==> src/rtl/div_sched_pkg.sv <==
// Shared types and defaults for the div_sched clock-enable scheduler.
// Optional square-wave outputs are enabled by defining SQUARE_OUT_EN.
package div_sched_pkg;

    localparam int DEF_NUM_CH = 4;
    localparam int DEF_DIV_W  = 8;

    // The pending struct is sized for the largest supported configuration.
    localparam int MAX_CH_W   = 3;
    localparam int MAX_DIV_W  = 16;

    typedef enum logic {
        IDLE,
        PEND
    } state_t;

    typedef struct packed {
        logic [MAX_CH_W-1:0]  ch;
        logic [MAX_DIV_W-1:0] div;
    } pend_t;

endpackage

==> src/rtl/div_sched_chan.sv <==
// One scheduler channel: ratio and counter registers plus output decode.
// clk_out is a real square wave only when SQUARE_OUT_EN is defined.
module div_sched_chan
    import div_sched_pkg::*;
#(
    parameter int DIV_W = DEF_DIV_W
) (
    input  logic             clk_in,
    input  logic             rst,
    input  logic             apply,
    input  logic [DIV_W-1:0] apply_div,
    input  logic             sync,
    output logic             ch_en,
    output logic             clk_out,
    output logic             ch_active
);

    logic [DIV_W-1:0] div_q;
    logic [DIV_W-1:0] cnt_q;

    // div_q is nonzero whenever the terminal compare matters, so div_q-1 cannot wrap.
    assign ch_active = |div_q;
    assign ch_en     = ch_active && (cnt_q == div_q - DIV_W'(1));

    // NOTE: sequential state uses non-blocking assignments so every register
    // samples pre-edge values regardless of block evaluation order.
    always_ff @(posedge clk_in) begin
        if (rst) begin
            div_q <= '0;
            cnt_q <= '0;
        end else if (apply) begin
            div_q <= apply_div;
            cnt_q <= '0;
        end else if (sync || ch_en || !ch_active) begin
            cnt_q <= '0;
        end else begin
            cnt_q <= cnt_q + DIV_W'(1);
        end
    end

`ifdef SQUARE_OUT_EN
    logic [DIV_W-1:0] half_q;

    // ceil(div/2) without widening: floor half plus the dropped LSB.
    assign half_q  = (div_q >> 1) + DIV_W'(div_q[0]);
    assign clk_out = ch_active && (cnt_q < half_q);
`else
    assign clk_out = 1'b0;
`endif

endmodule

==> src/rtl/div_sched.sv <==
// Top of the clock-enable scheduler: config handshake, deferred-update FSM, channels.
// Define SQUARE_OUT_EN to enable the per-channel square-wave outputs.
module div_sched
    import div_sched_pkg::*;
#(
    parameter int NUM_CH = DEF_NUM_CH,   // 2..8
    parameter int DIV_W  = DEF_DIV_W,    // up to MAX_DIV_W
    parameter int CH_W   = $clog2(NUM_CH)
) (
    input  logic              clk_in,
    input  logic              rst,
    input  logic              cfg_valid,
    output logic              cfg_ready,
    input  logic [CH_W-1:0]   cfg_ch,
    input  logic [DIV_W-1:0]  cfg_div,
    input  logic              sync_req,
    output logic [NUM_CH-1:0] ch_en,
    output logic [NUM_CH-1:0] clk_out,
    output logic [NUM_CH-1:0] ch_active,
    output logic              busy
);

    state_t              state;
    pend_t               pend;
    logic                xfer;
    logic                ch_ok;
    logic                imm;
    logic                pend_fire;
    logic [NUM_CH-1:0]   apply_vec;
    logic [DIV_W-1:0]    apply_div;

    // Ready drops combinationally with rst so no transfer is seen during reset.
    assign cfg_ready = (state == IDLE) && !rst;
    assign busy      = (state == PEND);
    assign xfer      = cfg_valid && cfg_ready;
    assign ch_ok     = int'(cfg_ch) < NUM_CH;

    // Starting or stopping a channel, or a concurrent sync, has no phase to protect.
    assign imm       = xfer && ch_ok &&
                       (!ch_active[cfg_ch] || (cfg_div == '0) || sync_req);
    assign pend_fire = (state == PEND) &&
                       (ch_en[pend.ch[CH_W-1:0]] || sync_req);

    // NOTE: every always_comb output gets a default first, so no path can infer a latch.
    always_comb begin
        apply_vec = '0;
        apply_div = cfg_div;
        if (pend_fire) begin
            apply_vec[pend.ch[CH_W-1:0]] = 1'b1;
            apply_div                    = pend.div[DIV_W-1:0];
        end else if (imm) begin
            apply_vec[cfg_ch] = 1'b1;
        end
    end

    always_ff @(posedge clk_in) begin
        if (rst) begin
            state <= IDLE;
            pend  <= '0;
        end else begin
            case (state)
                IDLE: begin
                    if (xfer && ch_ok && !imm) begin
                        pend.ch  <= MAX_CH_W'(cfg_ch);
                        pend.div <= MAX_DIV_W'(cfg_div);
                        state    <= PEND;
                    end
                end
                PEND: begin
                    if (pend_fire) begin
                        pend  <= '0;
                        state <= IDLE;
                    end
                end
                default: state <= IDLE;
            endcase
        end
    end

    for (genvar i = 0; i < NUM_CH; i++) begin : g_ch
        div_sched_chan #(
            .DIV_W (DIV_W)
        ) u_chan (
            .clk_in    (clk_in),
            .rst       (rst),
            .apply     (apply_vec[i]),
            .apply_div (apply_div),
            .sync      (sync_req),
            .ch_en     (ch_en[i]),
            .clk_out   (clk_out[i]),
            .ch_active (ch_active[i])
        );
    end

endmodule
==> config.mk <==
export PLATFORM = ihp-sg13g2
export DESIGN_NAME = div_sched
export DESIGN_NICKNAME = d
export VERILOG_FILES = /design/src/rtl/div_sched_pkg.sv /design/src/rtl/div_sched_chan.sv /design/src/rtl/div_sched.sv
export SDC_FILE = /design/constraint.sdc
export NUM_CORES = 1
export LEC_CHECK = 0
export ABC_AREA = 1
export BUFFER_PORTS_ARGS = -buffer_cell sg13g2_buf_2
export CELL_PAD_IN_SITES_DETAIL_PLACEMENT = 1
export CELL_PAD_IN_SITES_GLOBAL_PLACEMENT = 1
export CORE_MARGIN = 25
export CORE_UTILIZATION = 48
export CTS_CLUSTER_DIAMETER = 30
export CTS_CLUSTER_SIZE = 4
export DETAILED_ROUTE_END_ITERATION = 8
export PLACE_DENSITY = 0.79
export SLEW_MARGIN = 15
export SYNTH_ARGS = -nofsm -noshare
export SYNTH_HDL_FRONTEND = slang
export SYNTH_HIERARCHICAL = 1
export SYNTH_SLANG_ARGS = --single-unit
==> constraint.sdc <==
create_clock -name clk_in -period 2.3 [get_ports clk_in]
set_input_delay 0.46 -clock clk_in [delete_from_list [all_inputs] [get_ports clk_in]]
set_output_delay 0.46 -clock clk_in [all_outputs]
set_load 0.02 [all_outputs]
==> ihp-sg13g2_excerpts/config.mk <==
# Excerpt of ihp-sg13g2/config.mk
# A value set with ?= is a default, which the design's own settings replace.
export DONT_USE_CELLS += \
sg13g2_lgcp_1 \
sg13g2_sighold \
sg13g2_slgcp_1 \
sg13g2_dfrbp_2
export IO_PLACER_V ?= Metal2
export IO_PLACER_H ?= Metal3
export CORE_MARGIN ?= 17.5
export PLACE_DENSITY ?= 0.65
export MIN_ROUTING_LAYER    ?= Metal2
export MAX_ROUTING_LAYER    ?= Metal5
==> ihp-sg13g2_excerpts/tech.lef <==
# Excerpt of ihp-sg13g2/lef/sg13g2_tech.lef
LAYER Metal1
  TYPE ROUTING ;
  DIRECTION HORIZONTAL ;
  PITCH 0.42 ;
  WIDTH 0.16 ;
END Metal1
LAYER Metal2
  TYPE ROUTING ;
  DIRECTION VERTICAL ;
  PITCH 0.48 ;
  WIDTH 0.20 ;
END Metal2
LAYER Metal3
  TYPE ROUTING ;
  DIRECTION HORIZONTAL ;
  PITCH 0.42 ;
  WIDTH 0.20 ;
END Metal3
LAYER Metal4
  TYPE ROUTING ;
  DIRECTION VERTICAL ;
  PITCH 0.48 ;
  WIDTH 0.20 ;
END Metal4
LAYER Metal5
  TYPE ROUTING ;
  DIRECTION HORIZONTAL ;
  PITCH 0.42 ;
  WIDTH 0.20 ;
END Metal5
# Excerpt of ihp-sg13g2/lef/sg13g2_stdcell.lef
SITE CoreSite
  CLASS CORE ;
  SIZE 0.48 BY 3.78 ;
END CoreSite
==> ihp-sg13g2_excerpts/setRC.tcl <==
# Excerpt of ihp-sg13g2/setRC.tcl
# kohm/um and pF/um, for estimates until the routed wires are extracted.
set_layer_rc -layer Metal2 -resistance 2.53519E-03 -capacitance 1.69121E-04
set_layer_rc -layer Metal3 -resistance 1.54329E-03 -capacitance 1.82832E-04
set_layer_rc -layer Metal4 -resistance 6.31424E-04 -capacitance 1.66454E-04
set_layer_rc -layer Metal5 -resistance 6.84051E-04 -capacitance 8.57431E-05
set_wire_rc -signal -resistance 2.07259E-03 -capacitance 1.73072E-04
set_wire_rc -clock -resistance 2.48603E-03 -capacitance 1.44812E-04
==> ihp-sg13g2_excerpts/cells.lib <==
/* Parts of the Liberty data used for synthesis and timing (excerpt, values as in the source). It
   holds, for a selection of cell families, the type with the most total area after synthesis of run
   1. It also covers part of the worst setup path after synthesis of run 1. Some of that path's arcs
   have their delay table, with only the index points near the path's slews and loads. Where several
   tables fit an arc's edges, the slowest sets its delay; tables that set no delay on this path are
   left out. The other tables are samples, cut to their first index points. Other cells, attributes
   and tables are omitted. */
/* ihp-sg13g2/lib/sg13g2_stdcell_typ_1p20V_25C.lib */
library (sg13g2_stdcell_typ_1p20V_25C) {
  delay_model : table_lookup;
  capacitive_load_unit (1,pf);
  leakage_power_unit : "1pW";
  time_unit : "1ns";
  voltage_unit : "1V";
  nom_temperature : 25;
  nom_voltage : 1.2;
  operating_conditions (sg13g2_stdcell_typ_1p20V_25C) {
    process : 1;
    temperature : 25;
    voltage : 1.2;
  }
  lu_table_template (TIMING_DELAY_7x7ds1) {
    variable_1 : input_net_transition;
    variable_2 : total_output_net_capacitance;
  }
  power_lut_template (passive_POWER_7x1ds1) {
    variable_1 : input_transition_time;
  }
  cell (sg13g2_dfrbpq_1) {
    area : 48.9888;
    cell_leakage_power : 510.516;
    pin (Q) {
      direction : "output";
      function : "IQ";
      timing () {
        related_pin : "CLK";
        timing_sense : non_unate;
        timing_type : rising_edge;
        cell_fall (TIMING_DELAY_7x7ds1) {
          index_1 ("0.0186, 0.0966");
          index_2 ("0.001, 0.0234, 0.039");
          values ( \
            "0.154285, 0.209118, 0.243731", \
            "0.191894, 0.246853, 0.281603" \
          );
        }
      }
    }
    pin (CLK) {
      direction : "input";
      capacitance : 0.00276968;
      internal_power () {
        rise_power (passive_POWER_7x1ds1) {
          index_1 ("0.0186, 0.0966, 0.174");
          values ( \
            "0.0110468, 0.0106605, 0.0106869" \
          );
        }
      }
    }
    pin (D) {
      direction : "input";
      capacitance : 0.00141962;
    }
    pin (RESET_B) {
      direction : "input";
      capacitance : 0.00508666;
    }
    ff (IQ,IQN) {
      clear : "RESET_B'";
      clocked_on : "CLK";
      next_state : "D";
    }
  }
  cell (sg13g2_inv_1) {
    area : 5.4432;
    cell_leakage_power : 63.0032;
    pin (Y) {
      direction : "output";
      function : "!(A)";
      timing () {
        related_pin : "A";
        timing_sense : negative_unate;
        timing_type : combinational;
        cell_rise (TIMING_DELAY_7x7ds1) {
          index_1 ("0.0966, 0.174");
          index_2 ("0.001, 0.0234, 0.039");
          values ( \
            "0.0398334, 0.127379, 0.172342", \
            "0.0494593, 0.16103, 0.211237" \
          );
        }
      }
    }
    pin (A) {
      direction : "input";
      capacitance : 0.00286745;
    }
  }
  cell (sg13g2_nand2_1) {
    area : 7.2576;
    cell_leakage_power : 81.2456;
    pin (Y) {
      direction : "output";
      function : "!(A*B)";
    }
    pin (A) {
      direction : "input";
      capacitance : 0.00288593;
    }
    pin (B) {
      direction : "input";
      capacitance : 0.00297812;
    }
  }
  cell (sg13g2_nand2_2) {
    area : 10.8864;
    pin (Y) {
      direction : "output";
      function : "!(A*B)";
      timing () {
        related_pin : "A";
        timing_sense : negative_unate;
        timing_type : combinational;
        cell_rise (TIMING_DELAY_7x7ds1) {
          index_1 ("0.0186, 0.0966");
          index_2 ("0.001, 0.0468");
          values ( \
            "0.0204448, 0.0866931", \
            "0.0389719, 0.129352" \
          );
        }
      }
    }
    pin (A) {
      direction : "input";
      capacitance : 0.00559162;
    }
    pin (B) {
      direction : "input";
      capacitance : 0.00571313;
    }
  }
  cell (sg13g2_nor3_1) {
    area : 9.072;
    pin (Y) {
      direction : "output";
      function : "!(A+B+C)";
      timing () {
        related_pin : "C";
        timing_sense : negative_unate;
        timing_type : combinational;
        cell_rise (TIMING_DELAY_7x7ds1) {
          index_1 ("0.0186, 0.0966");
          index_2 ("0.001, 0.0234");
          values ( \
            "0.05497, 0.255903", \
            "0.079928, 0.28532" \
          );
        }
      }
    }
    pin (A) {
      direction : "input";
      capacitance : 0.00301098;
    }
    pin (B) {
      direction : "input";
      capacitance : 0.00302226;
    }
    pin (C) {
      direction : "input";
      capacitance : 0.00289876;
    }
  }
  cell (sg13g2_o21ai_1) {
    area : 9.072;
    cell_leakage_power : 126.64;
    pin (Y) {
      direction : "output";
      function : "!((A1+A2)*B1)";
      timing () {
        related_pin : "B1";
        timing_sense : negative_unate;
        timing_type : combinational;
        when : "(!A1 * A2)";
        cell_fall (TIMING_DELAY_7x7ds1) {
          index_1 ("0.0186, 0.0966");
          index_2 ("0.001, 0.0234");
          values ( \
            "0.0305325, 0.125421", \
            "0.0513187, 0.164905" \
          );
        }
      }
    }
    pin (A1) {
      direction : "input";
      capacitance : 0.00337155;
    }
    pin (A2) {
      direction : "input";
      capacitance : 0.0033406;
    }
    pin (B1) {
      direction : "input";
      capacitance : 0.00320963;
    }
  }
  cell (sg13g2_xnor2_1) {
    area : 14.5152;
    cell_leakage_power : 194.767;
    pin (Y) {
      direction : "output";
      function : "!(A^B)";
    }
    pin (A) {
      direction : "input";
      capacitance : 0.00562179;
    }
    pin (B) {
      direction : "input";
      capacitance : 0.00508831;
    }
  }
}
The excerpt's cells in the synthesized netlist of run 1.
Instances and area: dfrbpq_1 (count 75, area 3674.2 um^2); nand2_1 (count 146, area 1059.6 um^2); xnor2_1 (count 36, area 522.5 um^2); o21ai_1 (count 48, area 435.5 um^2); inv_1 (count 77, area 419.1 um^2); nand2_2 (count 15, area 163.3 um^2); nor3_1 (count 8, area 72.6 um^2); other types (17) (count 217, area 1999.5 um^2); total (count 622, area 8346.2 um^2).

Worst setup path after synthesis of run 1, arc by arc. OpenSTA, ideal clock, no wires.

Path kind: register to register. Clock arrival at the launching flip-flop: 0.0000 ns.

Arc by arc: dfrbpq_1 (pins CLK to Q, transitions rise to fall, input slew 0.0000 ns, fanout 5, output load 0.0182 pF, arc delay 0.1875 ns); nor2_2 (pins A to Y, transitions fall to rise, input slew 0.0640 ns, fanout 4, output load 0.0139 pF, arc delay 0.0938 ns); nand3_1 (pins A to Y, transitions rise to fall, input slew 0.0804 ns, fanout 3, output load 0.0112 pF, arc delay 0.1304 ns); nor2b_2 (pins A to Y, transitions fall to rise, input slew 0.1219 ns, fanout 3, output load 0.0088 pF, arc delay 0.0816 ns); nand3_1 (pins A to Y, transitions rise to fall, input slew 0.0710 ns, fanout 3, output load 0.0079 pF, arc delay 0.1051 ns); nand2b_2 (pins A_N to Y, transitions fall to fall, input slew 0.0954 ns, fanout 4, output load 0.0279 pF, arc delay 0.1831 ns); nand2_1 (pins B to Y, transitions fall to rise, input slew 0.0968 ns, fanout 1, output load 0.0030 pF, arc delay 0.0595 ns); nor2_1 (pins B to Y, transitions rise to fall, input slew 0.0415 ns, fanout 1, output load 0.0055 pF, arc delay 0.0401 ns); nand2_2 (pins A to Y, transitions fall to rise, input slew 0.0305 ns, fanout 2, output load 0.0086 pF, arc delay 0.0349 ns); inv_1 (pins A to Y, transitions rise to fall, input slew 0.0328 ns, fanout 2, output load 0.0229 pF, arc delay 0.0791 ns); nand3_1 (pins C to Y, transitions fall to rise, input slew 0.0760 ns, fanout 1, output load 0.0029 pF, arc delay 0.0602 ns); nand2_1 (pins A to Y, transitions rise to fall, input slew 0.0431 ns, fanout 1, output load 0.0055 pF, arc delay 0.0574 ns); nor2b_2 (pins A to Y, transitions fall to rise, input slew 0.0476 ns, fanout 2, output load 0.0086 pF, arc delay 0.0619 ns); nand2_2 (pins A to Y, transitions rise to fall, input slew 0.0581 ns, fanout 5, output load 0.0169 pF, arc delay 0.0768 ns); nand4_1 (pins A to Y, transitions fall to rise, input slew 0.0672 ns, fanout 1, output load 0.0033 pF, arc delay 0.0507 ns); o21ai_1 (pins B1 to Y, transitions rise to fall, input slew 0.0620 ns, fanout 5, output load 0.0155 pF, arc delay 0.1101 ns); inv_1 (pins A to Y, transitions fall to rise, input slew 0.1081 ns, fanout 4, output load 0.0124 pF, arc delay 0.0878 ns); nand2_1 (pins B to Y, transitions rise to fall, input slew 0.0729 ns, fanout 1, output load 0.0028 pF, arc delay 0.0605 ns); nor3_1 (pins C to Y, transitions fall to rise, input slew 0.0395 ns, fanout 1, output load 0.0060 pF, arc delay 0.1064 ns); nand2_2 (pins B to Y, transitions rise to fall, input slew 0.1156 ns, fanout 8, output load 0.0228 pF, arc delay 0.1164 ns); nor2b_1 (pins A to Y, transitions fall to rise, input slew 0.0865 ns, fanout 1, output load 0.0014 pF, arc delay 0.0579 ns).

Arrival: 1.8410 ns. Required time: 2.1762 ns. Setup slack: 0.3352 ns.

==> flow_summary.toml, run 1 <==
[run]
drv_cap = 0

[status]
failed_checks = "fanout limit"
status = "finished with violations"

[die]
coreArea_um2 = 16800
dieArea_um2 = 33100
num_rows = 34
n_tap_cell = 0
die_w_um = 182
start_util = 0.496
pin_count = 28
die_h_um = 182

[drt]
metal2Wirelength_mm = 9.42
drt_iter0_drc = 194
post_drt_wl_per_cell_um = 20.7
vias_per_cell = 5.29
drt-pass1-iter-count = 4
drt-total-wl_mm = 16.2
wl_metal4_um = 139
vias = 4149
drc = 0
postRouteAntennaNets = 0
dr_wl_metal3_mm = 6.67

[sta]
worst_pin_slew_ps = 212
fin_ws_ps = 174
slew_headroom = 0.915
period_minus_slack_ps = 2130
fmax_mhz = 470
drv_slew = 0
setup_viol = 0
setup_tns_ps = 0
hold_violations = 0
drv_fanout = 1
skew_ps = 8.08
timing.hold.ws_ps = 310
rsz0062_at_grt = "yes"
finalCritPeriodShare = 0.924

[synthesis]
synth_area_um2 = 8350
ys_ff_latch = 75
avgSynthCellArea_um2 = 13.4
synth_top_area_cell = "dfrbpq_1"
synth_top_area_share = 0.440
synth.area.top_cells = "dfrbpq_1 44%, nand2_1 13%, xnor2_1 6.3%, nand3_1 5.2%, o21ai_1 5.2%"
ys.warnings.count = 7
synth_ff_type = "dfrbpq_1"
seq_area_frac_synth = 0.440
synth_most_common_cell = "nand2_1"
yosysUniqueCellTypes = 24
postSynthCellCount = 622
synth_common_cells = "146 x nand2_1, 77 x inv_1, 75 x dfrbpq_1, 48 x nand3_1, 48 x o21ai_1"

[clock_tree]
clkTransAtPathRegs_ps = 30
cts-root-buf = "buf_4"
clockBufferDepth = 2
htreeDepth = 4
cts_buffers = 17
cts_tree = "done"
clk_latency_ps = 340
cts_sinks = 75

[finish]
fillers = 1248
nNetsFinal = 795
post-route-util = 0.590
final_cells = 784
finalInstanceArea_um2 = 9930
antenna_cells = 0
area_delta_synth_final_pct = 19.0
drive_gt1_frac = 0.142

[setup_path]
path_cells = "inv_1 > nand3_1 > nor2b_2 > nand2_1 > nand2_1 > nand2_1 > nand2_1 > nand2_1 > nor2_2 > nand2_2 > inv_1 > nand3_1 > nand2_1 > nor2b_2 > nand2_2 > nand2_2 > buf_2 > o21ai_1 > buf_4 > o21ai_1 > a21oi_1"
worstReg2RegEnd = "g_ch[2].u_chan/div_q[6]"
timing.rr.start = "g_ch[3].u_chan/div_q[2]"
cp-start-kind = "flop"
worstSetupEndpointType = "flop"
critPathKind = "flop to flop"
rrSetupSlack_ps = 170
slowest_delay_ps = 180
crit_path_top_delay_cell = "dfrbpq_1"
cp_max_fo = 8
reg2regPathDepth = 21
crit_top_cell = "nand2_1"
required_ps = 2500
cp.arrival_ps = 2330

[power_and_ir_drop]
p_seq_frac = 0.593
p_clk_frac = 0.290
fin_total_pwr_mw = 3.09
power.internal_mw = 2.48
switching_share = 0.195
p_leak_nw = 388
vdd_drop_max_uv = 7740
power.switching_mw = 0.602
power_per_cell_area_nw_per_um2 = 311
pwr-share-comb = 0.117

[placed_design]
postPlaceCellArea_um2 = 9270
hpwl_mm = 12.7
portBuffers = 23
routabilityCongestion = 0.496
placedCellCount = 746
place_ws_ps = 55.4

[global_route]
grt_max_degree = 17
grt_first_pass_wirelength_mm = 26.1
grt_pass1_vias = 4312
grt_overflow = 0
antenna_found_initial = 0
grt_usage = 0.0674

[min_path]
hp-class = "primary input to flop"
min_from = "cfg_div[1]"
hold_path_end = "pend[1]"
whs_path_depth = 3
[critical path: cells and delay by family (launching register included)]
kind	cells	cell delay (ps)
compound gates	3	270
buf+inv	4	420
flops	1	180
simple gates	14	1100
[flip-flops by register name, indices dropped and copies added, names as in the netlist]
| signal | cells |
|---|---|
| busy | 1 |
| g_ch.u_chan/cnt_q | 32 |
| g_ch.u_chan/div_q | 32 |
| pend | 10 |
[layout by cell type (no fill, tap or decap), types with 4 or more instances in the layout]
| cell type | instances |
|---|---|
| buf_8 | 17 |
| nand2_2 | 19 |
| o21ai_1 | 48 |
| a21oi_1 | 33 |
| inv_1 | 77 |
| nand3_1 | 48 |
| nor2b_2 | 7 |
| nor3_1 | 7 |
| nand4_1 | 7 |
| nor2_1 | 37 |
| dfrbpq_2 | 4 |
| inv_2 | 9 |
| nand2b_2 | 4 |
| tiehi | 75 |
| xor2_1 | 8 |
| nand2_1 | 142 |
| buf_1 | 43 |
| tielo | 4 |
| nor2_2 | 10 |
| nor2b_1 | 35 |
| xnor2_1 | 36 |
| buf_2 | 30 |
| dfrbpq_1 | 71 |
| buf_4 | 9 |
[timing repair]
item                       4_1_cts  5_1_grt
setup buffers                    0       16
gates resized for setup          0       28
setup endpoints to repair        0       64
hold buffers                     0        0
[power by group through the flow]
stage	Sequential (mW)	Clock, mW	Combinational [mW]
after global routing	1.83	0.976	0.407
after CTS	1.83	0.921	0.339
final	1.83	0.896	0.360
after floorplan	1.85	0	0.231
after global placement	1.85	0	0.323
after detailed placement	1.85	0	0.335
[layer usage]
layer / vias up / part of all wire / GRT usage
Metal5: - / 0 / 0
Metal1: 2251 / - / -
Metal3: 38 / 0.41 / 0.0992
Metal2: 1860 / 0.58 / 0.180
Metal4: 0 / 0.0086 / 0
[area by class of cell]
cell class | count | area, µm² | share of cell area
multi-input cells | 444 | 4060 | 0.409
flip-flops and latches | 75 | 3680 | 0.371
repair buffers | 82 | 724 | 0.0729
tie cells | 79 | 573 | 0.0577
inverters | 82 | 468 | 0.0471
clock buffers | 17 | 392 | 0.0395
clock inverters | 5 | 27.2 | 0.00274
[kinds of logic after synthesis]
family | share of synthesized area
XOR/XNOR | 0.0765
flip-flops | 0.440
AO/OA/AOI/OAI | 0.0880
AND/OR/NAND/NOR | 0.318
buffers and inverters | 0.0696
other | 0.00783
[worst max-delay path by stage]
stage / from / to / slack [ps] / depth (start not counted)
after floorplan: g_ch[3].u_chan/div_q[0] / g_ch[2].u_chan/cnt_q[0] / 340 / 20
after global placement: g_ch[3].u_chan/div_q[0] / g_ch[2].u_chan/div_q[7] / 150 / 22
after detailed placement: g_ch[3].u_chan/div_q[0] / g_ch[2].u_chan/div_q[6] / 60 / 22
after CTS: g_ch[3].u_chan/div_q[0] / g_ch[2].u_chan/div_q[6] / 30 / 22
after global routing: g_ch[3].u_chan/div_q[2] / g_ch[2].u_chan/div_q[6] / -40 / 21
final: g_ch[3].u_chan/div_q[2] / g_ch[2].u_chan/div_q[6] / 170 / 21
(Power assumes the default switching activity.)
==> run 2, diff against run 1 <==
PLACE_DENSITY = unset   (was 0.79)
PLACE_DENSITY_LB_ADDON = 0.1   (was unset)
==> run 2 against run 1 <==
Effect of this change: the flow still finishes with violations (fanout limit); critical path depth increased by 1; design area increased by 1.1%; combinational power increased by 5%; fmax decreased by 2.8%; core utilization increased by 0.65 points; critical endpoint is now g_ch[1].u_chan/div_q[2]; sequential share of layout area decreased by 0.38 points; flip-flop and latch count unchanged; global-route usage increased by 0.14 points; register-to-register slack got worse by 60 ps; routed wire length increased by 7.5%.
==> flow_summary.toml, run 2 (synthesis gave the netlist of run 1 again) <==
[die]
die_h_um = 182
start_util = 0.496
die_w_um = 182
coreArea_um2 = 16800
num_rows = 34
dieArea_um2 = 33100
pin_count = 28
n_tap_cell = 0

[power_and_ir_drop]
vdd_drop_max_uv = 7960
fin_total_pwr_mw = 3.10
p_leak_nw = 380
power_per_cell_area_nw_per_um2 = 309

[setup_path]
cp_max_fo = 6
cp.arrival_ps = 2390
worstSetupEndpointType = "flop"
required_ps = 2500
critPathKind = "flop to flop"
path_cells = "nor2_2 > buf_1 > buf_1 > nand2_1 > nand2_1 > nand2_1 > xnor2_1 > nor2_1 > nand2_1 > nor2_2 > nand2_2 > inv_2 > nand3_1 > and2_1 > nand2_2 > nand2_2 > buf_1 > buf_2 > o21ai_1 > buf_2 > o21ai_1 > a21oi_1"
crit_path_top_delay_cell = "dfrbpq_2"
crit_top_cell = "nand2_1"
cp-start-kind = "flop"
slowest_delay_ps = 200

[global_route]
grt_pass1_vias = 4259
antenna_found_initial = 0
grt_max_degree = 17
grt_usage = 0.0688
grt_first_pass_wirelength_mm = 26.4
grt_overflow = 0

[sta]
hold_violations = 0
drv_fanout = 1
drv_slew = 0
worst_pin_slew_ps = 226
skew_ps = 7.45
slew_headroom = 0.910
rsz0062_at_grt = "yes"
fmax_mhz = 457
finalCritPeriodShare = 0.951
period_minus_slack_ps = 2190
setup_viol = 0

[drt]
drt_iter0_drc = 184
vias_per_cell = 5.29
drt-total-wl_mm = 17.5
postRouteAntennaNets = 0
drt-pass1-iter-count = 4
vias = 4196
post_drt_wl_per_cell_um = 22.0
drc = 0

[status]
failed_checks = "fanout limit"
status = "finished with violations"

[min_path]
hp-class = "primary input to flop"

[clock_tree]
clkTransAtPathRegs_ps = 30
cts_sinks = 75
cts-root-buf = "buf_4"
cts_hold_buf = 0
cts_tree = "done"
cts_buffers = 17
htreeDepth = 4
clockBufferDepth = 2
clk_latency_ps = 340

[placed_design]
routabilityCongestion = 0.496
postPlaceCellArea_um2 = 9250
hpwl_mm = 12.8
portBuffers = 23

[finish]
final_cell_mix = "141 x nand2_1, 76 x inv_1, 75 x tiehi"
post-route-util = 0.596
antenna_cells = 0
final_common_cell = "nand2_1"
nNetsFinal = 804
drive_gt1_frac = 0.153
area_delta_synth_final_pct = 20.3
reg_top3 = "g_ch.u_chan/cnt_q (32), g_ch.u_chan/div_q (32), pend (10)"
finalInstanceArea_um2 = 10000

[run]
drv_cap = 0
## run 2: power by group
group	switching, mW	internal (mW)
combinational	0.230	0.148
sequential	0.0181	1.81
clock	0.361	0.530
total	0.609	2.49
## run 2: worst paths after layout
| path | from | end | slack [ps] | depth (start not counted) |
|---|---|---|---|---|
| setup / recovery | g_ch[1].u_chan/div_q[1] | g_ch[1].u_chan/div_q[2] | 110 | 22 |
| hold / removal | cfg_div[1] | pend[1] | 310 | 3 |
| hold reg to reg | g_ch[0].u_chan/div_q[4] | g_ch[0].u_chan/div_q[4] | 320 | 2 |
| setup reg to reg | g_ch[1].u_chan/div_q[1] | g_ch[1].u_chan/div_q[2] | 110 | 22 |
## run 2: cell type report
cell class                 instances  area [µm²]
fill                            1246        6800
multi-input combinational        444        4070
timing repair buffer              91         822
inverter                          82         470
clock inverter                     5        27.2
clock buffer                      17         392
tie                               79         573
sequential                        75        3680
## run 2: per-layer routing
metal / global-route usage / routed length, µm / part of all wire / vias to the layer above
Metal4: 0.000672 / 369 / 0.021 / 0
Metal3: 0.0997 / 6810 / 0.39 / 60
Metal5: 0 / 0 / 0 / -
Metal1: - / - / - / 2268
Metal2: 0.185 / 10300 / 0.59 / 1868
## run 2: timing repair
| item | CTS | global route |
|---|---|---|
| setup endpoints to repair | 13 | 64 |
| gates resized for setup | 2 | 37 |
| pin swaps | 2 | 32 |
| setup buffers | 2 | 27 |
## run 2: through the flow
stage               hold slack (ps)  worst slack [ps]  TNS [ps]  cells
finish                          312               112         0    793
global route                    284             -81.3     -1260    793
CTS                             296              2.04         0    766
detailed placement              316             -1.75     -1.75    742
global placement                315               101         0    742
floorplan                       296               335         0    692
## run 2: critical path, delay by kind of cell, from the launching register on
family / cells / cell delay, ps
simple gates: 12 / 920
buf+inv: 6 / 550
compound gates: 3 / 270
flops: 1 / 200
xor+xnor: 1 / 100
==> run 3, diff against run 2 <==
clock period = 2.4 ns   (was 2.3 ns; I/O delays follow)
==> run 3 against run 2 <==
Effect of this change: the flow still finishes with violations (fanout limit); global-route usage grew 0.071 points; non-clock buffer count shrank 7; core utilization shrank 0.61 points; clock skew increased by 1.9 ps; die area unchanged; design area shrank 1.0%; critical path depth is the same; critical endpoint is now g_ch[0].u_chan/div_q[5]; highest routed layer unchanged.
==> flow_summary.toml, run 3 (synthesis gave the netlist of run 1 again) <==
[finish]
final_common_cell = "nand2_1"
drive_gt1_frac = 0.132
fillers = 1232
nNetsFinal = 797
final_cells = 786
final_cell_mix = "143 x nand2_1, 81 x inv_1, 75 x tiehi"
area_delta_synth_final_pct = 19.0
reg_top3 = "g_ch.u_chan/cnt_q (32), g_ch.u_chan/div_q (32), pend (10)"
antenna_cells = 0

[die]
pin_count = 28
start_util = 0.496
dieArea_um2 = 33100
die_w_um = 182
coreArea_um2 = 16800
num_rows = 34
n_tap_cell = 0
die_h_um = 182

[min_path]
hp-class = "primary input to flop"

[setup_path]
worstReg2RegEnd = "g_ch[0].u_chan/div_q[5]"
cp.arrival_ps = 2460
crit_top_cell = "nand2_1"
crit_path_top_delay_cell = "dfrbpq_1"
cp-start-kind = "flop"
worstSetupEndpointType = "flop"
timing.rr.start = "g_ch[3].u_chan/div_q[0]"
worstSetupStartpoint = "g_ch[3].u_chan/div_q[0]"
cp_num_buf_inv = 6
slowest_delay_ps = 220
crit_end = "g_ch[0].u_chan/div_q[5]"
critical-path-top-delay-family = "simple AND/OR/NAND/NOR gates"
rrSetupSlack_ps = 150
path_cells = "nor2_2 > nand3_1 > buf_1 > buf_1 > nand2_1 > nand2_1 > xnor2_1 > nand2_1 > nor2_1 > nand2_2 > inv_1 > nand3_1 > nand2_1 > nor2b_2 > nand2_2 > nand3_1 > o21ai_1 > inv_1 > buf_1 > buf_2 > o21ai_1 > a21oi_1"
path_depth = 22
required_ps = 2620
critPathKind = "flop to flop"
reg2regPathDepth = 22
cp_max_fo = 7

[sta]
worst_pin_slew_ps = 249
hold_violations = 0
period_minus_slack_ps = 2250
finalCritPeriodShare = 0.936
slew_headroom = 0.901
skew_ps = 9.31
fmax_mhz = 445
drv_fanout = 1
setup_viol = 0
fin_ws_ps = 155
timing.hold.ws_ps = 327
drv_slew = 0

[clock_tree]
clockBufferDepth = 2
clk_latency_ps = 340
clkTransAtPathRegs_ps = 30
cts_tree = "done"
htreeDepth = 4
cts_buffers = 17
cts-root-buf = "buf_4"
cts_sinks = 75

[drt]
post_drt_wl_per_cell_um = 21.4
vias_per_cell = 5.24
vias = 4121
postRouteAntennaNets = 0
drc = 0
drt-pass1-iter-count = 6
metal2Wirelength_mm = 9.94
drt_iter0_drc = 190
dr_wl_metal3_mm = 6.64
wl_metal4_um = 260
drt-total-wl_mm = 16.8

[power_and_ir_drop]
p_leak_nw = 386
fin_total_pwr_mw = 2.97
vdd_drop_max_uv = 5400
power_per_cell_area_nw_per_um2 = 299

[placed_design]
placedCellCount = 731
hpwl_mm = 12.7
portBuffers = 23
place_ws_ps = 31.5
routabilityCongestion = 0.497

[global_route]
grt_first_pass_wirelength_mm = 26.9
grt_max_degree = 17
grt_pass1_vias = 4309
grt_usage = 0.0695
antenna_found_initial = 0
grt_overflow = 0

[status]
status = "finished with violations"
failed_checks = "fanout limit"

[run]
drv_cap = 0
==> run 3: area by class of cell <==
cell class / count / area, µm² / share of cell area
clock buffer: 17 / 392 / 0.0395
multi-input combinational: 444 / 4040 / 0.406
clock inverter: 5 / 27.2 / 0.00274
tie: 79 / 573 / 0.0577
inverter: 82 / 461 / 0.0464
sequential: 75 / 3680 / 0.370
timing repair buffer: 84 / 766 / 0.0771
==> run 3: worst min path at each step <==
stage | slack [ps] | start | depth (start not counted) | to
2_1_floorplan | 300 | g_ch[0].u_chan/div_q[4] | 2 | g_ch[0].u_chan/div_q[4]
3_3_place_gp | 310 | g_ch[3].u_chan/div_q[3] | 2 | g_ch[3].u_chan/div_q[3]
3_5_place_dp | 320 | g_ch[3].u_chan/div_q[4] | 2 | g_ch[3].u_chan/div_q[4]
4_1_cts | 320 | cfg_div[0] | 3 | pend[0]
5_1_grt | 300 | cfg_div[1] | 3 | pend[1]
6_report | 330 | cfg_div[0] | 3 | pend[0]
==> run 3: tightest hold or removal path, stage by stage <==
cell and delay (ps):
buf_2 70, nand2_1 40, nand2_1 40
==> run 3: routing by layer <==
layer / global-route usage / share of wire / vias up
Metal1: - / - / 2249
Metal4: 0.000672 / 0.015 / 0
Metal3: 0.0992 / 0.39 / 41
Metal5: 0 / 0 / -
Metal2: 0.189 / 0.59 / 1831
==> run 3: per-stage QoR <==
step / cell area (µm²) / util / TNS [ps]
2_1_floorplan: 8850 / - / 0
3_3_place_gp: 9150 / 0.543 / 0
3_5_place_dp: 9150 / 0.543 / 0
4_1_cts: 9570 / 0.569 / 0
5_1_grt: 9930 / 0.590 / -990
6_report: 9930 / 0.590 / 0
==> run 3: where the power goes <==
| group | switching (mW) | total (mW) | internal, mW |
|---|---|---|---|
| combinational | 0.214 | 0.353 | 0.139 |
| sequential | 0.0172 | 1.76 | 1.74 |
| clock | 0.350 | 0.859 | 0.509 |
| total | 0.582 | 2.97 | 2.39 |
==> run 3: what timing repair did <==
action	4_1_cts	5_1_grt
setup endpoints to repair	4	64
hold buffers	0	0
pin swaps	0	13
setup buffers	1	32
resized for setup	1	23
